File: src/rtl/apa102_frame_tx.sv
// APA102 strand frame transmitter: start word, NUM_LEDS pixel words read from an
// external synchronous frame buffer, then END_WORDS all-ones words, MSB first.
module apa102_frame_tx #(
    parameter int NUM_LEDS  = 14,
    parameter int HALF_DIV  = 64,
    parameter int END_WORDS = 1,
    parameter int IDX_W     = (NUM_LEDS > 1) ? $clog2(NUM_LEDS) : 1
) (
    input  logic             clk,
    input  logic             reset,
    input  logic             start,
    input  logic             auto_refresh,
    input  logic [4:0]       bright,
    output logic             busy,
    output logic             done,
    output logic [IDX_W-1:0] pix_idx,
    input  logic [23:0]      pix_data,
    output logic             sck,
    output logic             mosi
);

    localparam int DIV_W     = (HALF_DIV > 1) ? $clog2(HALF_DIV) : 1;
    localparam int MAX_WORDS = (NUM_LEDS > END_WORDS) ? NUM_LEDS : END_WORDS;
    localparam int CNT_W     = (MAX_WORDS > 1) ? $clog2(MAX_WORDS) : 1;

    typedef enum logic [1:0] {
        IDLE,
        START_W,
        LED_W,
        END_W
    } state_t;

    state_t             state_q, state_d;
    logic [DIV_W-1:0]   divCnt_q, divCnt_d;
    logic               sck_q, sck_d;
    logic [4:0]         bitCnt_q, bitCnt_d;
    logic [CNT_W-1:0]   wordCnt_q, wordCnt_d;
    logic [31:0]        shift_q, shift_d;
    logic [4:0]         bright_q, bright_d;
    logic [IDX_W-1:0]   pixIdx_q, pixIdx_d;
    logic               done_q, done_d;
    logic               busy_q, busy_d;
    logic               accept;
    int                 nextIdx;

    // Word sequencing happens on sck falling edges; the frame buffer index runs one
    // LED ahead of the word being shifted so its data is ready at the next load.
    always_comb begin
        state_d   = state_q;
        divCnt_d  = divCnt_q;
        sck_d     = sck_q;
        bitCnt_d  = bitCnt_q;
        wordCnt_d = wordCnt_q;
        shift_d   = shift_q;
        bright_d  = bright_q;
        pixIdx_d  = pixIdx_q;
        done_d    = 1'b0;
        accept    = 1'b0;
        nextIdx   = 0;

        if (state_q == IDLE) begin
            accept = start;
        end else if (divCnt_q == DIV_W'(HALF_DIV - 1)) begin
            divCnt_d = '0;
            sck_d    = ~sck_q;
            if (sck_q) begin
                if (bitCnt_q != 5'd31) begin
                    bitCnt_d = bitCnt_q + 5'd1;
                    shift_d  = {shift_q[30:0], 1'b0};
                end else begin
                    bitCnt_d = '0;
                    case (state_q)
                        START_W: begin
                            state_d   = LED_W;
                            wordCnt_d = '0;
                            shift_d   = {3'b111, bright_q, pix_data};
                            pixIdx_d  = IDX_W'((NUM_LEDS > 1) ? 1 : 0);
                        end
                        LED_W: begin
                            if (wordCnt_q == CNT_W'(NUM_LEDS - 1)) begin
                                state_d   = END_W;
                                wordCnt_d = '0;
                                shift_d   = '1;
                            end else begin
                                wordCnt_d = wordCnt_q + CNT_W'(1);
                                shift_d   = {3'b111, bright_q, pix_data};
                                nextIdx   = int'(wordCnt_q) + 2;
                                if (nextIdx > NUM_LEDS - 1) begin
                                    nextIdx = NUM_LEDS - 1;
                                end
                                pixIdx_d  = IDX_W'(nextIdx);
                            end
                        end
                        END_W: begin
                            if (wordCnt_q == CNT_W'(END_WORDS - 1)) begin
                                done_d    = 1'b1;
                                state_d   = IDLE;
                                wordCnt_d = '0;
                                shift_d   = '0;
                                pixIdx_d  = '0;
                                accept    = auto_refresh;
                            end else begin
                                wordCnt_d = wordCnt_q + CNT_W'(1);
                                shift_d   = '1;
                            end
                        end
                        default: ;
                    endcase
                end
            end
        end else begin
            divCnt_d = divCnt_q + DIV_W'(1);
        end

        if (accept) begin
            state_d   = START_W;
            divCnt_d  = '0;
            sck_d     = 1'b0;
            bitCnt_d  = '0;
            wordCnt_d = '0;
            shift_d   = '0;
            bright_d  = bright;
            pixIdx_d  = '0;
        end

        busy_d = (state_d != IDLE);
    end

    always_ff @(posedge clk or posedge reset) begin
        if (reset) begin
            state_q   <= IDLE;
            divCnt_q  <= '0;
            sck_q     <= 1'b0;
            bitCnt_q  <= '0;
            wordCnt_q <= '0;
            shift_q   <= '0;
            bright_q  <= '0;
            pixIdx_q  <= '0;
            done_q    <= 1'b0;
            busy_q    <= 1'b0;
        end else begin
            state_q   <= state_d;
            divCnt_q  <= divCnt_d;
            sck_q     <= sck_d;
            bitCnt_q  <= bitCnt_d;
            wordCnt_q <= wordCnt_d;
            shift_q   <= shift_d;
            bright_q  <= bright_d;
            pixIdx_q  <= pixIdx_d;
            done_q    <= done_d;
            busy_q    <= busy_d;
        end
    end

    assign busy    = busy_q;
    assign done    = done_q;
    assign sck     = sck_q;
    assign mosi    = shift_q[31];
    assign pix_idx = pixIdx_q;

endmodule

File: config.mk
export PLATFORM = asap7
export DESIGN_NAME = apa102_frame_tx
export DESIGN_NICKNAME = d
export VERILOG_FILES = /design/src/rtl/apa102_frame_tx.sv
export SDC_FILE = /design/constraint.sdc
export NUM_CORES = 1
export LEC_CHECK = 0
export BUFFER_PORTS_ARGS = -buffer_cell BUFx2_ASAP7_75t_R
export CORE_UTILIZATION = 30
export CORNER = TC
export CTS_CLUSTER_SIZE = 20
export DETAILED_ROUTE_END_ITERATION = 8
export SYNTH_ARGS = -nofsm -noshare
export SYNTH_HDL_FRONTEND = slang
export SYNTH_SLANG_ARGS = --single-unit
File: constraint.sdc
# times in ps, capacitances in fF
create_clock -name clk -period 780 [get_ports clk]
set_input_delay 78 -clock clk [delete_from_list [all_inputs] [get_ports clk]]
set_output_delay 78 -clock clk [all_outputs]
set_load 5 [all_outputs]
File: asap7_excerpts/config.mk
# From asap7/config.mk (excerpt)
# A value set with ?= is a default, which the design's own settings replace.
export DONT_USE_CELLS          = *x1p*_ASAP7* *xp*_ASAP7*
export DONT_USE_CELLS          += SDF* ICG*
export MIN_ROUTING_LAYER       ?= M2
export MIN_CLK_ROUTING_LAYER   ?= M4
export MAX_ROUTING_LAYER       ?= M7
File: asap7_excerpts/tech.lef
# From asap7/lef/asap7_tech_1x_201209.lef (excerpt)
LAYER M1
  TYPE ROUTING ;
  DIRECTION VERTICAL ;
  PITCH 0.036 ;
  WIDTH 0.018 ;
END M1
LAYER M2
  TYPE ROUTING ;
  DIRECTION HORIZONTAL ;
  WIDTH 0.018 ;
  PITCH 0.045 0.036 ;
END M2
LAYER M3
  TYPE ROUTING ;
  DIRECTION VERTICAL ;
  PITCH 0.036 ;
  WIDTH 0.018 ;
END M3
LAYER M4
  TYPE ROUTING ;
  DIRECTION HORIZONTAL ;
  PITCH 0.048 ;
  WIDTH 0.024 ;
END M4
LAYER M5
  TYPE ROUTING ;
  DIRECTION VERTICAL ;
  PITCH 0.048 ;
  WIDTH 0.024 ;
END M5
LAYER M6
  TYPE ROUTING ;
  DIRECTION HORIZONTAL ;
  PITCH 0.064 ;
  WIDTH 0.032 ;
END M6
LAYER M7
  TYPE ROUTING ;
  DIRECTION VERTICAL ;
  PITCH 0.064 ;
  WIDTH 0.032 ;
  TYPE ROUTING ;
  DIRECTION VERTICAL ;
END M7
# From asap7/lef/asap7sc7p5t_28_R_1x_220121a.lef (excerpt)
SITE asap7sc7p5t
  CLASS CORE ;
  SIZE 0.054 BY 0.270 ;
END asap7sc7p5t
File: asap7_excerpts/setRC.tcl
# From asap7/setRC.tcl (excerpt)
# kohm/um and fF/um, for estimates until the routed wires are extracted.
set_layer_rc -layer M2 -resistance 4.62311E-02 -capacitance 1.84542E-01
set_layer_rc -layer M3 -resistance 3.63251E-02 -capacitance 1.53955E-01
set_layer_rc -layer M4 -resistance 2.03083E-02 -capacitance 1.89434E-01
set_layer_rc -layer M5 -resistance 1.93005E-02 -capacitance 1.71593E-01
set_layer_rc -layer M6 -resistance 1.18619E-02 -capacitance 1.76146E-01
set_layer_rc -layer M7 -resistance 1.25311E-02 -capacitance 1.47030E-01
set_wire_rc -signal -resistance 3.23151E-02 -capacitance 1.73323E-01
set_wire_rc -clock -resistance 5.13971E-02 -capacitance 1.44549E-01
File: asap7_excerpts/cells.lib
/* Excerpt of the cell library that the flow read, with its values unchanged. Cells: for some kinds
   of gate, the type with the most instances after synthesis of run 1. It also covers part of the
   worst setup path after layout of run 1. Some of that path's arcs have their delay table, with
   only the index points near the path's slews and loads. Where several tables fit an arc's edges,
   the slowest sets its delay; tables that set no delay on this path are left out. Further tables
   are examples, with their first few index points only. Units and nominal conditions, the same in
   each file, are given once. Everything else is left out. */
/* asap7/lib/NLDM/asap7sc7p5t_AO_RVT_TT_nldm_211120.lib.gz */
library (asap7sc7p5t_AO_RVT_TT_nldm_211120) {
  delay_model : table_lookup;
  capacitive_load_unit (1,ff);
  leakage_power_unit : "1pW";
  time_unit : "1ps";
  voltage_unit : "1V";
  nom_temperature : 25;
  nom_voltage : 0.7;
  operating_conditions (PVT_0P7V_25C) {
    process : 1;
    temperature : 25;
    voltage : 0.7;
  }
  lu_table_template (delay_template_7x7_x1) {
    variable_1 : input_net_transition;
    variable_2 : total_output_net_capacitance;
  }
  power_lut_template (power_template_7x7_x1) {
    variable_1 : input_transition_time;
    variable_2 : total_output_net_capacitance;
  }
  cell (AO21x1_ASAP7_75t_R) {
    area : 0.08748;
    leakage_power () {
      value : 121.333;
    }
    pin (Y) {
      direction : output;
      function : "(A1 * A2) + (B)";
      timing () {
        related_pin : "B";
        timing_sense : positive_unate;
        timing_type : combinational;
        when : "(!A1 * A2)";
        cell_fall (delay_template_7x7_x1) {
          index_1 ("10, 20, 40, 80, 160, 320");
          index_2 ("0.72, 1.44");
          values ( \
            "22.0584, 25.1099", \
            "24.6174, 27.6486", \
            "28.9417, 32.0751", \
            "35.149, 38.4277", \
            "44.1108, 47.6239", \
            "57.3373, 61.3034" \
          );
        }
      }
      internal_power () {
        related_pin : "B";
        when : "(!A1 * !A2)";
        rise_power (power_template_7x7_x1) {
          index_1 ("5, 10");
          index_2 ("0.72, 1.44, 2.88");
          values ( \
            "0.101072, 0.105126, 0.108445", \
            "0.096912, 0.100737, 0.104178" \
          );
        }
      }
    }
    pin (A1) {
      direction : input;
      capacitance : 0.556025;
    }
    pin (A2) {
      direction : input;
      capacitance : 0.57002;
    }
    pin (B) {
      direction : input;
      capacitance : 0.570737;
    }
  }
}
/* asap7/lib/NLDM/asap7sc7p5t_INVBUF_RVT_TT_nldm_220122.lib.gz */
library (asap7sc7p5t_INVBUF_RVT_TT_nldm_211120) {
  lu_table_template (delay_template_7x7_x1) {
    variable_1 : input_net_transition;
    variable_2 : total_output_net_capacitance;
  }
  cell (BUFx3_ASAP7_75t_R) {
    area : 0.08748;
    pin (Y) {
      direction : output;
      function : "A";
      timing () {
        related_pin : "A";
        timing_sense : positive_unate;
        timing_type : combinational;
        cell_fall (delay_template_7x7_x1) {
          index_1 ("80, 160, 320");
          index_2 ("11.52, 23.04, 46.08, 92.16");
          values ( \
            "50.3196, 63.009, 88.0221, 137.98", \
            "62.9923, 75.8811, 100.929, 150.946", \
            "80.5673, 93.6845, 118.575, 168.232" \
          );
        }
      }
    }
    pin (A) {
      direction : input;
      capacitance : 0.62959;
    }
  }
  cell (INVx1_ASAP7_75t_R) {
    area : 0.04374;
    leakage_power () {
      value : 51.1588;
    }
    pin (Y) {
      direction : output;
      function : "!A";
    }
    pin (A) {
      direction : input;
      capacitance : 0.619928;
    }
  }
}
/* asap7/lib/NLDM/asap7sc7p5t_OA_RVT_TT_nldm_211120.lib.gz */
library (asap7sc7p5t_OA_RVT_TT_nldm_211120) {
  lu_table_template (delay_template_7x7_x1) {
    variable_1 : input_net_transition;
    variable_2 : total_output_net_capacitance;
  }
  cell (OA211x2_ASAP7_75t_R) {
    area : 0.11664;
    pin (Y) {
      direction : output;
      function : "(A1 * B * C) + (A2 * B * C)";
      timing () {
        related_pin : "A2";
        timing_sense : positive_unate;
        timing_type : combinational;
        cell_fall (delay_template_7x7_x1) {
          index_1 ("10, 20");
          index_2 ("1.44, 2.88, 5.76");
          values ( \
            "32.887, 36.8456, 43.1907", \
            "35.7935, 39.7477, 46.1009" \
          );
        }
      }
    }
    pin (A1) {
      direction : input;
      capacitance : 0.488092;
    }
    pin (A2) {
      direction : input;
      capacitance : 0.516908;
    }
    pin (B) {
      direction : input;
      capacitance : 0.393812;
    }
    pin (C) {
      direction : input;
      capacitance : 0.404454;
    }
  }
}
/* asap7/lib/NLDM/asap7sc7p5t_SEQ_RVT_TT_nldm_220123.lib */
library (asap7sc7p5t_SEQ_RVT_TT_nldm_220123) {
  lu_table_template (delay_template_7x7) {
    variable_1 : input_net_transition;
    variable_2 : total_output_net_capacitance;
  }
  power_lut_template (passive_power_template_7x1) {
    variable_1 : input_transition_time;
  }
  cell (DFFASRHQNx1_ASAP7_75t_R) {
    area : 0.37908;
    leakage_power () {
      value : 288.555;
    }
    pin (QN) {
      direction : output;
      function : "IQN";
      timing () {
        related_pin : "CLK";
        timing_sense : non_unate;
        timing_type : rising_edge;
        cell_fall (delay_template_7x7) {
          index_1 ("20, 40, 80");
          index_2 ("1.44, 2.88, 5.76");
          values ( \
            "63.2169, 72.3062, 85.7377", \
            "68.8819, 77.9739, 91.4094", \
            "77.1001, 86.1947, 99.6339" \
          );
        }
      }
    }
    pin (CLK) {
      direction : input;
      capacitance : 0.462899;
      internal_power () {
        when : "(!D * !RESETN * !SETN * !QN)";
        rise_power (passive_power_template_7x1) {
          index_1 ("5, 10, 20");
          values ( \
            "0.267014, 0.264108, 0.259228" \
          );
        }
      }
    }
    pin (D) {
      direction : input;
      capacitance : 0.561679;
    }
    pin (RESETN) {
      direction : input;
      capacitance : 0.73979;
    }
    pin (SETN) {
      direction : input;
      capacitance : 1.07945;
    }
    ff (IQN,IQNN) {
      clear : "!SETN";
      clocked_on : "CLK";
      next_state : "!D";
      preset : "!RESETN";
    }
  }
}
/* asap7/lib/NLDM/asap7sc7p5t_SIMPLE_RVT_TT_nldm_211120.lib.gz */
library (asap7sc7p5t_SIMPLE_RVT_TT_nldm_211120) {
  lu_table_template (delay_template_7x7_x1) {
    variable_1 : input_net_transition;
    variable_2 : total_output_net_capacitance;
  }
  cell (NAND2x1_ASAP7_75t_R) {
    area : 0.08748;
    leakage_power () {
      value : 91.2355;
    }
    pin (Y) {
      direction : output;
      function : "(!A) + (!B)";
    }
    pin (A) {
      direction : input;
      capacitance : 0.990183;
    }
    pin (B) {
      direction : input;
      capacitance : 0.990331;
    }
  }
  cell (OR5x1_ASAP7_75t_R) {
    area : 0.11664;
    pin (Y) {
      direction : output;
      function : "(A) + (B) + (C) + (D) + (E)";
      timing () {
        related_pin : "B";
        timing_sense : positive_unate;
        timing_type : combinational;
        cell_fall (delay_template_7x7_x1) {
          index_1 ("40, 80, 160");
          index_2 ("11.52, 23.04, 46.08");
          values ( \
            "92.0036, 130.148, 205.004", \
            "100.514, 138.732, 213.563", \
            "112.855, 151.625, 226.544" \
          );
        }
      }
    }
    pin (A) {
      direction : input;
      capacitance : 0.516661;
    }
    pin (B) {
      direction : input;
      capacitance : 0.469667;
    }
    pin (C) {
      direction : input;
      capacitance : 0.468006;
    }
    pin (D) {
      direction : input;
      capacitance : 0.468636;
    }
    pin (E) {
      direction : input;
      capacitance : 0.505944;
    }
  }
}
Word level (Yosys, flattened, before mapping)
Index checks and enable logic that the tools add are counted.
{"block": "classes", "add_sub_neg": 4, "magnitude_cmp": 1, "eq_ne": 10, "mux": 56, "n_bitwise": 1, "n_reduce_logical": 12}
{"op": "2-to-1 mux 32 bit", "n": 6}
{"op": "case mux 32 bit (3 select lines)", "n": 1}
{"op": "2-to-1 mux 4 bit", "n": 15}
{"op": "2-to-1 mux 29 bit", "n": 1}
{"op": "2-to-1 mux 5 bit", "n": 5}
{"op": "case mux 4 bit (3 select lines)", "n": 2}
{"op": "2-to-1 mux 6 bit", "n": 3}
{"op": "2-to-1 mux 1 bit", "n": 15}
{"op": "2-to-1 mux 2 bit", "n": 7}
{"op": "AND reduction 7 bit", "n": 1}
{"op": "adder 6 x 1 -> 6 bit (second input constant)", "n": 1}
{"op": "== test 6 bit (second input constant)", "n": 1}
{"op": "inequality test 3 bit (second input constant)", "n": 2}
{"op": "case mux 2 bit (3 select lines)", "n": 1}
{"op": "nonzero test 2 bit", "n": 3}
{"op": "adder 4 x 2 -> 5 bit (second input constant)", "n": 1}
{"op": "adder 5 x 1 -> 5 bit (second input constant)", "n": 1}
{"op": "greater-than comparator 5 x 4 -> 1 bit (second input constant)", "n": 1}
{"op": "inequality test 5 bit (second input constant)", "n": 1}
{"op": "AND reduction 5 bit", "n": 1}
{"op": "nonzero test 5 bit", "n": 1}
{"op": "adder 4 x 1 -> 4 bit (second input constant)", "n": 1}
{"op": "== test 2 bit (second input constant)", "n": 2}
{"op": "== test 4 bit (second input constant)", "n": 1}
{"op": "other kinds (9)", "n": 10}
{"block": "word_totals", "reg_bits": 61, "inputBits": 33}

Longest topological paths before layout
Gate-level depths: netlist of run 1.
{"block": "depth", "depth_word": 10, "mapped_depth": 7}

Worst setup path after synthesis of run 1
Ideal clock, no wire load.
{"block": "synth_timing", "kind": "reg-to-reg", "startpoint": "register divCnt_q[0]", "endpoint": "register pixIdx_q[1], in the netlist pix_idx[1]", "setup_ps": 26.9, "arrival_ps": 289.4, "slack_ps": 463.7, "path_stages_with_launch": 7, "path_buffers": 1, "period_less_slack_ps": 316.3, "cell_sequence": "DFFASRHQNx1 > OR4x2 > OR3x2 > BUFx6f > OA21x2 > OR5x1 > OAI21x1"}
{"block": "synth_via", "elab_chain_cells": 5}
{"element": "start, declared", "line": "34", "text": "logic [DIV_W-1:0] divCnt_q, divCnt_d;"}
{"element": "start signal, assigned", "line": "143", "text": "divCnt_q <= divCnt_d;"}
{"element": "== test 6 bit (*)", "line": "63", "text": "end else if (divCnt_q == DIV_W'(HALF_DIV - 1)) begin"}
{"element": "2-to-1 mux 1 bit", "line": "63"}
{"element": "2-to-1 mux 1 bit", "line": "61", "text": "if (state_q == IDLE) begin"}
{"element": "inequality test 3 bit (no line) (tied with other cells)"}
{"element": "AND reduction 7 bit (no line)"}
{"element": "end signal, assigned", "line": "149", "text": "pixIdx_q <= pixIdx_d;"}
{"element": "end, declared", "line": "40", "text": "logic [IDX_W-1:0] pixIdx_q, pixIdx_d;"}
Mark *: on every way between the ends. The rest lies on a longest branch, timed or not.
A chain may end at the register's enable or synchronous reset.

Final worst setup path of run 1
{"block": "layout_timing", "startpoint": "register bitCnt_q[0]", "endpoint": "register shift_q[20]"}
{"block": "layout_via", "elab_chain_cells": 7}
{"element": "start, declared", "line": "36", "text": "logic [4:0] bitCnt_q, bitCnt_d;"}
{"element": "start signal, assigned", "line": "145", "text": "bitCnt_q <= bitCnt_d;"}
{"element": "inequality test 5 bit (*)", "line": "67", "text": "if (bitCnt_q != 5'd31) begin"}
{"element": "2-to-1 mux 1 bit", "line": "67"}
{"element": "2-to-1 mux 1 bit", "line": "66", "text": "if (sck_q) begin"}
{"element": "2-to-1 mux 1 bit", "line": "63"}
{"element": "2-to-1 mux 1 bit", "line": "61"}
{"element": "nonzero test 5 bit (no line) (tied with other cells)"}
{"element": "AND reduction 4 bit (no line)"}
{"element": "end signal, assigned", "line": "147", "text": "shift_q <= shift_d;"}
{"element": "end, declared", "line": "38", "text": "logic [31:0] shift_q, shift_d;"}
Mark *: on every way between the ends. The rest lies on a longest branch, timed or not. The select of a mux whose other input is x is not followed.

Use of the excerpt's cells after synthesis of run 1
{"lib_cell": "AO21x1", "n": 62, "area_um2": 5.424}
{"lib_cell": "DFFASRHQNx1", "n": 61, "area_um2": 23.124}
{"lib_cell": "INVx1", "n": 50, "area_um2": 2.187}
{"lib_cell": "NAND2x1", "n": 43, "area_um2": 3.762}
{"lib_cell": "OA211x2", "n": 25, "area_um2": 2.916}
{"lib_cell": "BUFx3", "n": 9, "area_um2": 0.787}
{"lib_cell": "OR5x1", "n": 3, "area_um2": 0.350}
{"lib_cell": "types not in the excerpt (20)", "n": 113, "area_um2": 10.804}
{"lib_cell": "total", "n": 366, "area_um2": 49.353}

Slew, load and delay along the final worst setup path of run 1
With extracted wires. A load is pins plus wire; the timer also models wire resistance, so a delay can differ from the table's value at that load.
{"block": "layout_path_start", "kind": "reg-to-reg", "launch_clock_arrival_ps": 63.0}
{"lib_cell": "DFFASRHQNx1", "arc": "CLK->QN", "edges": "rise->fall", "input_wire_delay_ps": 0.0, "input_slew_ps": 21.2, "fanout": 6, "output_load_fF": 5.22, "cell_delay_ps": 83.3}
{"lib_cell": "OR5x1", "arc": "B->Y", "edges": "fall->fall", "input_wire_delay_ps": 0.4, "input_slew_ps": 55.5, "fanout": 20, "output_load_fF": 17.79, "cell_delay_ps": 113.3}
{"lib_cell": "BUFx3", "arc": "A->Y", "edges": "fall->fall", "input_wire_delay_ps": 4.3, "input_slew_ps": 139.8, "fanout": 46, "output_load_fF": 41.80, "cell_delay_ps": 81.0}
{"lib_cell": "AO21x1", "arc": "B->Y", "edges": "fall->fall", "input_wire_delay_ps": 21.3, "input_slew_ps": 129.8, "fanout": 1, "output_load_fF": 0.69, "cell_delay_ps": 40.6}
{"lib_cell": "OA211x2", "arc": "A2->Y", "edges": "fall->fall", "input_wire_delay_ps": 0.1, "input_slew_ps": 12.1, "fanout": 1, "output_load_fF": 0.66, "cell_delay_ps": 31.4}
{"lib_cell": "AO21x1", "arc": "B->Y", "edges": "fall->fall", "input_wire_delay_ps": 0.1, "input_slew_ps": 16.2, "fanout": 1, "output_load_fF": 0.73, "cell_delay_ps": 23.7}
{"block": "layout_capture", "arrival_ps": 462.3, "t_required_ps": 837.2, "slack_ps": 374.8}

==> parameters.txt, run 1 <==
Parameter                              Value

STA
  Total Negative Setup Slacks    0 ps
  Fmax    2470 MHz
  Pin slew with the least headroom to its limit    208 ps
  Final slew viol count    0
  Post-route clock skew    4.18 ps
  Final number of setup-violating endpoints    0
  Setup repair after global routing missed its margin    false
  Final period util    51.9%
  Normalized max-slew margin    35.0%
  Min Clock Period, post-route    405 ps
  Final hold violations    0

Floorplanning
  Die width    14.8 um
  Std-Cell Core Area    162 um^2
  Initial Util    slightly above 30%
  Area of the die    ~220 um^2
  Std-Cell Rows    47
  DIE HEIGHT    14.8 um
  Ports    41

Synthesis
  Synth area leader    DFFASRHQNx1_ASAP7_75t_R
  Share of flip-flops with an asynchronous set or reset    100%
  Distinct cell type count after synthesis    27
  Syn avg cell area    0.135 um^2
  Ys Warns    1
  Cell area after synthesis    around 49 um^2
  Most frequent cell after synthesis    AO21x1_ASAP7_75t_R
  Share of the synthesized area in the top cell type    46.9%
  Predominant post-synthesis flop cell    DFFASRHQNx1_ASAP7_75t_R
  Sequential area share after synthesis    a little under half
  Post-Synthesis Cells    366
  Most common library cells after synthesis    AO21x1_ASAP7_75t_R, DFFASRHQNx1_ASAP7_75t_R, INVx1_ASAP7_75t_R
  Leading post-synthesis cells by cell area    DFFASRHQNx1_ASAP7_75t_R, AO21x1_ASAP7_75t_R, NAND2x1_ASAP7_75t_R, OA211x2_ASAP7_75t_R, INVx1_ASAP7_75t_R
  Total of flip-flops plus latches after synthesis    61

GRT
  All-Layer GR Usage    5.62%
  Maximum number of pins on one net before global-route repair    62
  Number of global-route vias before repair    3303
  Total overflow reported by the global router    0
  Global-route wire length before repair    1610 um

Power and ir drop
  Pwr per Cell Area    3190 nW/um^2
  Leakage power summed over all cells    approximately 0.042 uW
  Peak VDD IR    0.630 mV

Cells and area
  Fraction of final layout cells with drive strength greater than 1    22.1%
  Signed area change from the synthesized netlist to the final layout    16.7%
  Flip-flop and latch area    23.1 um^2
  Nets    486
  Area used by multi-input combinational logic    21.8 um^2
  Inserted Diodes    0
  FILL cells    802
  Post-layout utilization of the core    35.5%

CTS
  TritonCTS clock tree    built
  Clock-pin slew reported for the worst setup and hold paths after clock tree synthesis    21 ps
  Quantity of hold-fixing buffers added after cts    0
  Post-CTS Setup Bufs    0
  Max clock buf depth    2
  Clock root buffer master    BUFx4_ASAP7_75t_R
  Resize count post-CTS    0
  H-tree depth    3
  Clock latency of the later-clocked register in the worst-skew pair    64 ps
  Number of buffers created by CTS    9
  Clock Sinks    61

Setup path
  Kind of critical path    flop to flop
  Library cell contributing the largest single delay on the critical path    OR5x1_ASAP7_75t_R
  Arrival time at the worst endpoint    462 ps
  Most common cell on crit path    AO21x1_ASAP7_75t_R
  Endpoint required time on the critical path    837 ps
  Startpoint class of the critical path    flop
  Slowest Stage Delay on Critical Path    113 ps
  Element type at the critical path end    flop
  CP Cell Sequence    OR5x1 > BUFx3 > AO21x1 > OA211x2 > AO21x1
  Worst Path Max Fanout    46

Route
  DRC viols    0
  Routed wirelength normalized by instance count    about 1.8 um
  Length of routed M4 wiring    76 um
  Violation count after the first detailed-route iteration    61
  Total Wirelength    roughly 980 um
  Routed length on M3    456 um
  Number of vias after detailed routing    3621
  Vias per cell    6.57
  Drt first pass iters    4
  Antenna viol nets, final    0
  Routed M2 length    ~400 um

Outcome
  Result of the run    completed

Min path
  Worst min-delay path category    primary input to flop

Run
  Max-cap violations    0

Placement
  Final weighted congestion in routability-driven placement    0.543
  Number of port buffers    40
  Post-DP HPWL    about 640 um
## state kept, by name, indices dropped and copies added (netlist names)
register,count
busy,1
bitCnt_q,5
pix_idx,4
sck,1
wordCnt_q,4
bright_q,5
state_q,2
divCnt_q,6
shift_q,32
done,1
## stage by stage
stage          setup slack, ps  hold WS (ps)  instance area [um^2]  std cells  power, uW
2_1_floorplan              464          54.8                  52.0        426        103
3_3_place_gp               391          56.6                  55.7        536        109
3_5_place_dp               389          57.1                  55.7        536        109
4_1_cts                    383          32.1                  57.6        551        185
5_1_grt                    366          28.6                  57.6        551        191
6_report                   375          33.7                  57.6        551        184
## area by class of cell
class                   instances  share of cell area, %
flip-flops and latches         61                   40.2
multi-input cells             227                   37.9
repair buffers                 43                   5.52
well taps                      94                   4.76
tie cells                      61                   4.63
inverters                      50                   3.82
clock buffers                  13                   2.96
clock inverters                 2                  0.253
## worst max-delay path: cells and delay by family, from the launching register on
kind,cells,cell delay (ps)
AOI/OAI and AO/OA,3,96
buffers and inverters,1,81
and+or+nand+nor,1,113
DFF,1,83
## cells by family (layout without fill, tap and decap cells)
kind of cell,after synthesis,count (layout),share of synthesized area (%)
xor gates and xnor gates,1,1,0.325
buffers and inverters,77,108,8.83
DFF,61,61,46.9
other,1,61,0.0886
and+or+nand+nor,111,111,20.4
AOI/OAI and AO/OA,115,115,23.5
## cells in the final DEF (no fill, tap or decap)
cell,Yosys,routed
BUFx8_ASAP7_75t_R,0,1
AND3x1_ASAP7_75t_R,8,8
AND5x1_ASAP7_75t_R,4,4
AND2x2_ASAP7_75t_R,3,3
INVx3_ASAP7_75t_R,0,2
INVx1_ASAP7_75t_R,50,49
BUFx2_ASAP7_75t_R,17,40
OR4x2_ASAP7_75t_R,2,2
NAND2x1_ASAP7_75t_R,43,43
AO21x1_ASAP7_75t_R,62,62
BUFx10_ASAP7_75t_R,0,3
OR3x1_ASAP7_75t_R,16,16
AOI21x1_ASAP7_75t_R,2,2
OA211x2_ASAP7_75t_R,25,25
TIEHIx1_ASAP7_75t_R,1,61
OR2x2_ASAP7_75t_R,4,4
OAI21x1_ASAP7_75t_R,8,8
BUFx3_ASAP7_75t_R,9,3
OR5x1_ASAP7_75t_R,3,3
AO32x1_ASAP7_75t_R,10,10
XNOR2x2_ASAP7_75t_R,1,1
OR4x1_ASAP7_75t_R,3,3
AOI211x1_ASAP7_75t_R,1,1
NOR2x1_ASAP7_75t_R,21,21
OA21x2_ASAP7_75t_R,6,6
AND4x1_ASAP7_75t_R,3,3
DFFASRHQNx1_ASAP7_75t_R,61,61
INVx2_ASAP7_75t_R,0,1
OR3x2_ASAP7_75t_R,1,1
AO22x1_ASAP7_75t_R,1,1
BUFx4_ASAP7_75t_R,0,9
## layer usage
layer | track usage (%) | up-vias | share of wire (%)
M7 | 0 | - | 0
M6 | 0 | 0 | 0
M5 | 2.13 | 0 | 4.2
M4 | 2.33 | 42 | 7.8
M3 | 10.3 | 201 | 47
M2 | 12.9 | 2019 | 41
M1 | - | 1359 | -
## power breakdown
group | internal (uW) | switching, uW | total (uW)
logic | 14.9 | 15.3 | 30.3
clock network | 41.9 | 34.1 | 76.1
registers | 69.0 | 8.32 | 77.3
total | 126 | 57.8 | 184
## worst paths after layout
path                       slack (ps)  cells after the start   startpoint     endpoint
min reg2reg                        57                      1   pix_idx[3]   pix_idx[3]
max reg2reg                       375                      5  bitCnt_q[0]  shift_q[20]
max in group asynchronous         665                      3        reset   pix_idx[1]
min                                34                      2    bright[0]  bright_q[0]
min in group asynchronous          56                      3        reset   shift_q[9]
max                               375                      5  bitCnt_q[0]  shift_q[20]
No activity file was read; power rests on OpenSTA's default activity.
==> run 2: changes to the inputs <==
==> constraint.sdc (replaced) <==
# times in ps, capacitances in fF
create_clock -name clk -period 400 [get_ports clk]
set_input_delay 40 -clock clk [delete_from_list [all_inputs] [get_ports clk]]
set_output_delay 40 -clock clk [all_outputs]
set_load 5 [all_outputs]
==> parameters.txt, run 2 (same netlist as run 1, synthesis figures left out) <==
Parameter                              Value

Setup path
  Element type at the critical path end    flop
  Worst-case reg-to-reg path depth    6 (+1)
  Endpoint required time on the critical path    444 ps (-393 ps)
  Slowest Stage Delay on Critical Path    76 ps (-38 ps)
  Library cell contributing the largest single delay on the critical path    DFFASRHQNx1_ASAP7_75t_R
  Arrival time at the worst endpoint    380 ps (-82 ps)
  Worst Path Max Fanout    31 (-33%)
  Startpoint class of the critical path    flop
  CP Cell Sequence    OR4x2 > OR3x2 > AOI21x1 > BUFx3 > OA211x2 > AO21x1
  Kind of critical path    flop to flop

Cells and area
  Top library cells by usage in the layout, fill and taps aside    AO21x1_ASAP7_75t_R, DFFASRHQNx1_ASAP7_75t_R, TIEHIx1_ASAP7_75t_R
  Register ranked first by flip-flop count    shift_q
  Total non-filler cell area in the finished layout    58.7 um^2 (+1.9%)
  Number of flip-flops under the largest register name    32 (unchanged)
  Most common cell after layout, fill and taps aside    AO21x1_ASAP7_75t_R
  Signed area change from the synthesized netlist to the final layout    18.9%
  Inserted Diodes    0 (unchanged)
  Biggest registers after layout    shift_q (32), divCnt_q (6)
  Fraction of final layout cells with drive strength greater than 1    23.9% (+1.8 points)
  Nets    497 (+2.3%)
  Final cell count without fillers    562 (+2.0%)

Route
  Violation count after the first detailed-route iteration    92 (+51%)
  DRC viols    0 (unchanged)
  Routed wirelength normalized by instance count    1.70 um (-3.8%)
  Routed length on M3    445 um (-2.4%)
  Number of vias after detailed routing    3601 (-0.55%)
  Antenna viol nets, final    0 (unchanged)
  Length of routed M4 wiring    84 um (+11%)
  Routed M2 length    392 um (-2.2%)
  Total Wirelength    958 um (-1.8%)
  Drt first pass iters    4 (unchanged)
  Vias per cell    6.41 (-2.5%)

Outcome
  Result of the run    completed

CTS
  Clock Sinks    61 (unchanged)
  Clock-pin slew reported for the worst setup and hold paths after clock tree synthesis    20 ps (about the same)
  Clock latency of the later-clocked register in the worst-skew pair    62 ps (-2 ps)
  TritonCTS clock tree    built
  Clock root buffer master    BUFx4_ASAP7_75t_R
  H-tree depth    3 (unchanged)
  Number of buffers created by CTS    9 (unchanged)
  Max clock buf depth    2 (unchanged)

Floorplanning
  Area of the die    220 um^2 (unchanged)
  Die width    14.8 um (unchanged)
  Std-Cell Rows    47 (unchanged)
  DIE HEIGHT    14.8 um (unchanged)
  Ports    41 (unchanged)
  Std-Cell Core Area    162 um^2 (unchanged)
  Initial Util    30.4% (unchanged)

STA
  Final worst-path setup slack    63.5 ps (-311 ps)
  Final hold violations    0 (unchanged)
  Setup repair after global routing missed its margin    false
  Final slew viol count    0 (unchanged)
  Min Clock Period, post-route    336 ps (-68.7 ps)
  Post-route clock skew    3.77 ps (-0.406 ps)
  Total Negative Setup Slacks    0 ps (unchanged)
  Fmax    2970 MHz (+20%)
  Final period util    84.1% (+32 points)
  Pin slew with the least headroom to its limit    202 ps (-5.75 ps)
  Normalized max-slew margin    36.8% (+1.8 points)
  Final worst hold slack    14.3 ps (-19.3 ps)
  Final number of setup-violating endpoints    0 (unchanged)

Placement
  Worst slack at placement    69.7 ps (-320 ps)
  Inst Count DP    542 (+1.1%)
  Post-DP HPWL    623 um (-2.2%)
  Placed inst area    56.3 um^2 (+1.0%)
  Final weighted congestion in routability-driven placement    0.576 (+6.0%)
  Number of port buffers    40 (unchanged)

GRT
  All-Layer GR Usage    5.46% (-0.15 points)
  Global Route M2 Usage    12.7% (-0.19 points)
  Number of global-route vias before repair    3426 (+3.7%)
  Global-route wire length before repair    1590 um (-1.2%)
  GRT M4 Usage    1.73% (-0.60 points)
  M3 capacity usage during global routing    10.2% (-0.12 points)
  Most crowded layer after global routing    M2
  Total overflow reported by the global router    0 (unchanged)
  Maximum number of pins on one net before global-route repair    62 (unchanged)

Min path
  Cells on Worst Hold Path    3 (+1)
  Worst min-delay path category    primary input to flop

Power and ir drop
  Pwr per Cell Area    6300 nW/um^2 (+98%)
  Leakage power summed over all cells    0.0438 uW (+4.8%)
  Peak VDD IR    1.28 mV (+100%)

Run
  Max-cap violations    0 (unchanged)
run 2: cell count changes in the layout (fill, tap and decap cells not counted), sizes merged:
| cell | delta |
|---|---|
| BUF | +12 |
| INV | -1 |
run 2: where the power goes:
part	leakage [uW]	total [uW]	internal [uW]	switching, uW
clock network	0.00269	159	93.3	65.8
registers	0.00900	150	135	15.0
logic	0.0321	61.4	30.2	31.1
total	0.0438	370	258	112
run 2: path summary, 6_finish.rpt:
| kind | from | to | slack, ps |
|---|---|---|---|
| worst max-delay path | divCnt_q[0] | shift_q[21] | 64 |
| worst min-delay path | bright[0] | bright_q[0] | 14 |
| worst max register to register | divCnt_q[0] | shift_q[21] | 64 |
| worst min register to register | pix_idx[0] | pix_idx[0] | 57 |
| max in group asynchronous | reset | shift_q[20] | 324 |
| min in group asynchronous | reset | shift_q[7] | 19 |
run 2: critical path, delay by kind of cell (launching register included):
kind | cells | cell delay (ps)
simple gates | 2 | 120
flops | 1 | 76
compound gates | 3 | 71
buf+inv | 1 | 42
run 2: what timing repair did:
action,CTS,global route
setup buffers,0,0
hold buffers,5,0
endpoints found under the hold margin,5,0
gates resized for setup,0,0
setup endpoints to repair,0,0
run 2: area by class of cell:
type | instances | area [um^2]
inverter | 50 | 2.20
tap | 94 | 2.74
timing repair buffer | 54 | 4.13
fill | 821 | 104
tie | 61 | 2.67
clock buffer | 14 | 1.94
sequential | 61 | 23.1
clock inverter | 1 | 0.0729
multi-input combinational | 227 | 21.8
run 2: per-stage QoR:
step	total power (uW)	util [%]
finish	370	36.1
global placement	213	34.7
CTS	373	36.1
floorplan	201	-
detailed placement	213	34.7
global route	384	36.1
run 2: layer usage:
metal	vias up	part of all wire (%)
M4	32	8.8
M2	1969	41
M6	0	0
M7	-	0
M1	1381	-
M3	219	46
M5	0	3.8
==> run 3: changes to the inputs <==
==> constraint.sdc (replaced) <==
# times in ps, capacitances in fF
create_clock -name clk -period 320 [get_ports clk]
set_input_delay 32 -clock clk [delete_from_list [all_inputs] [get_ports clk]]
set_output_delay 32 -clock clk [all_outputs]
set_load 5 [all_outputs]
==> parameters.txt, run 3 (same netlist as run 1, synthesis figures left out) <==
Parameter                              Value

Run
  Max-cap violations    0 (unchanged)

Placement
  Post-DP HPWL    672 um (+7.8%)
  Placed inst area    58.1 um^2 (+3.2%)
  Final weighted congestion in routability-driven placement    0.581 (+0.83%)
  Number of port buffers    40 (unchanged)
  Worst slack at placement    6.99 ps (-62.7 ps)

GRT
  Global-route wire length before repair    1610 um (+0.94%)
  Number of global-route vias before repair    3397 (-0.85%)
  Maximum number of pins on one net before global-route repair    60 (-3.2%)
  Total overflow reported by the global router    0 (unchanged)
  All-Layer GR Usage    5.51% (+0.048 points)

Setup path
  Crit path max-delay family    compound AO/OA/AOI/OAI gates
  Worst-case reg-to-reg path depth    5 (-1)
  Startpoint class of the critical path    flop
  Library cell contributing the largest single delay on the critical path    DFFASRHQNx1_ASAP7_75t_R
  End of the worst register-to-register path    shift_q[20]
  Worst Path Max Fanout    59 (+90%)
  Slowest Stage Delay on Critical Path    72 ps (-3 ps)
  Most common cell on crit path    AO21x1_ASAP7_75t_R
  Kind of critical path    flop to flop
  Endpoint required time on the critical path    375 ps (-68 ps)
  CP Cell Sequence    OR5x1 > BUFx10 > AO21x1 > OA211x2 > AO21x1
  Launch point of the worst reg-to-reg path    bitCnt_q[4]
  Arrival time at the worst endpoint    363 ps (-17 ps)
  Setup slack on the worst flop-to-flop path    12 ps (-51 ps)
  Worst path bufs/invs    1 (unchanged)
  Element type at the critical path end    flop

STA
  Final hold violations    0 (unchanged)
  Normalized max-slew margin    49.8% (+13 points)
  Pin slew with the least headroom to its limit    161 ps (-41.4 ps)
  Total Negative Setup Slacks    0 ps (unchanged)
  Fmax    3250 MHz (+9.4%)
  Final period util    96.1% (+12 points)
  Min Clock Period, post-route    308 ps (-28.9 ps)
  Setup repair after global routing missed its margin    false
  Final slew viol count    0 (unchanged)
  Post-route clock skew    3.80 ps (+0.0302 ps)
  Final number of setup-violating endpoints    0 (unchanged)
  Final worst-path setup slack    12.4 ps (-51.1 ps)

Cells and area
  Most common cell after layout, fill and taps aside    AO21x1_ASAP7_75t_R
  Top library cells by usage in the layout, fill and taps aside    AO21x1_ASAP7_75t_R, DFFASRHQNx1_ASAP7_75t_R, TIEHIx1_ASAP7_75t_R
  Register ranked first by flip-flop count    shift_q
  Signed area change from the synthesized netlist to the final layout    22.2%
  Biggest registers after layout    shift_q (32), divCnt_q (6)
  Post-layout utilization of the core    37.1% (+1.0 points)
  FILL cells    797 (-2.9%)
  Inserted Diodes    0 (unchanged)
  Number of flip-flops under the largest register name    32 (unchanged)
  Total non-filler cell area in the finished layout    60.3 um^2 (+2.8%)
  Fraction of final layout cells with drive strength greater than 1    26.6% (+2.7 points)
  Nets    514 (+3.4%)

CTS
  TritonCTS clock tree    built
  H-tree depth    3 (unchanged)
  Max clock buf depth    2 (unchanged)
  Clock-pin slew reported for the worst setup and hold paths after clock tree synthesis    20 ps (about the same)
  Clock Sinks    61 (unchanged)
  Post-CTS Setup Bufs    0 (unchanged)
  Clock latency of the later-clocked register in the worst-skew pair    61 ps (about the same)
  Number of buffers created by CTS    9 (unchanged)
  Clock root buffer master    BUFx4_ASAP7_75t_R

Route
  Total Wirelength    977 um (+2.0%)
  Violation count after the first detailed-route iteration    100 (+8.7%)
  Routed wirelength normalized by instance count    1.69 um (-1.0%)
  Antenna viol nets, final    0 (unchanged)
  Vias per cell    6.34 (-1.1%)
  DRC viols    0 (unchanged)
  Drt first pass iters    4 (unchanged)
  Number of vias after detailed routing    3670 (+1.9%)

Floorplanning
  Std-Cell Rows    47 (unchanged)
  DIE HEIGHT    14.8 um (unchanged)
  Area of the die    220 um^2 (unchanged)
  Initial Util    30.4% (unchanged)
  Std-Cell Core Area    162 um^2 (unchanged)
  Die width    14.8 um (unchanged)
  Ports    41 (unchanged)

Power and ir drop
  Peak VDD IR    1.65 mV (+29%)
  Power dissipated by switching net loads    135 uW (+21%)
  Power share of the clock group    39.2% (-3.8 points)
  Sequential power share    41.0% (+0.6 points)
  Pwr per Cell Area    7440 nW/um^2 (+18%)
  Combinational share of power    19.8% (+3.2 points)
  Power Total    449 uW (+21%)
  Sw Share    30.1% (-0.18 points)
  Cell internal pwr    314 uW (+22%)
  Leakage power summed over all cells    0.0475 uW (+8.5%)

Outcome
  Result of the run    completed

Min path
  Worst min-delay path category    primary input to async pin
## run 3: cell count changes in the layout (fill, tap and decap cells not counted)
cell | before | now
BUFx8_ASAP7_75t_R | 0 | 3
BUFx6f_ASAP7_75t_R | 1 | 4
AND2x4_ASAP7_75t_R | 0 | 1
BUFx10_ASAP7_75t_R | 5 | 2
BUFx2_ASAP7_75t_R | 45 | 47
BUFx3_ASAP7_75t_R | 8 | 21
AND2x2_ASAP7_75t_R | 3 | 2
INVx3_ASAP7_75t_R | 1 | 0
## run 3: layout make-up
class / instances / area, um^2 / share of cell area [%]
Clock buffer: 15 / 1.79 / 2.97
Inverter: 50 / 2.20 / 3.65
Multi-Input combinational cell: 227 / 21.9 / 36.3
Sequential cell: 61 / 23.1 / 38.3
Tap cell: 94 / 2.74 / 4.54
Tie cell: 61 / 2.67 / 4.42
Timing Repair Buffer: 71 / 5.90 / 9.79
## run 3: how the worst max path moves through the flow
| stage | depth (start not counted) | endpoint | start |
|---|---|---|---|
| floorplan | 6 | pix_idx[1] | divCnt_q[0] |
| global placement | 5 | shift_q[31] | state_q[1] |
| detailed placement | 5 | shift_q[30] | state_q[1] |
| CTS | 5 | shift_q[30] | state_q[1] |
| global route | 5 | shift_q[11] | bitCnt_q[4] |
| finish | 5 | shift_q[20] | bitCnt_q[4] |
## run 3: what timing repair did
item / in CTS / in global routing
setup endpoints to repair: 0 / 8
endpoints found under the hold margin: 5 / 0
hold buffers: 5 / 0
gates resized for setup: 0 / 1
## run 3: metrics by stage
stage,instances,hold WS (ps)
floorplan,426,39.9
global placement,559,56.9
detailed placement,559,56.9
CTS,579,4.61
global route,579,4.46
finish,579,4.70
## run 3: power groups by stage
| stage | Combinational (uW) | Clock, uW | Sequential [uW] |
|---|---|---|---|
| 2_1_floorplan | 61.9 | 0 | 189 |
| 6_report | 88.8 | 176 | 184 |
| 5_1_grt | 94.3 | 187 | 185 |
| 4_1_cts | 89.0 | 179 | 184 |
| 3_5_place_dp | 87.5 | 0 | 188 |
| 3_3_place_gp | 86.5 | 0 | 187 |
## run 3: routing by layer
layer / vias to the layer above / wire length (um) / global-route usage (%) / share of wire (%)
M7: - / 0 / 0 / 0
M2: 2044 / 414 / 13.2 / 42
M5: 0 / 35 / 2.16 / 3.6
M1: 1415 / - / - / -
M6: 0 / 0 / 0 / 0
M4: 36 / 63 / 1.52 / 6.4
M3: 175 / 463 / 10.2 / 47
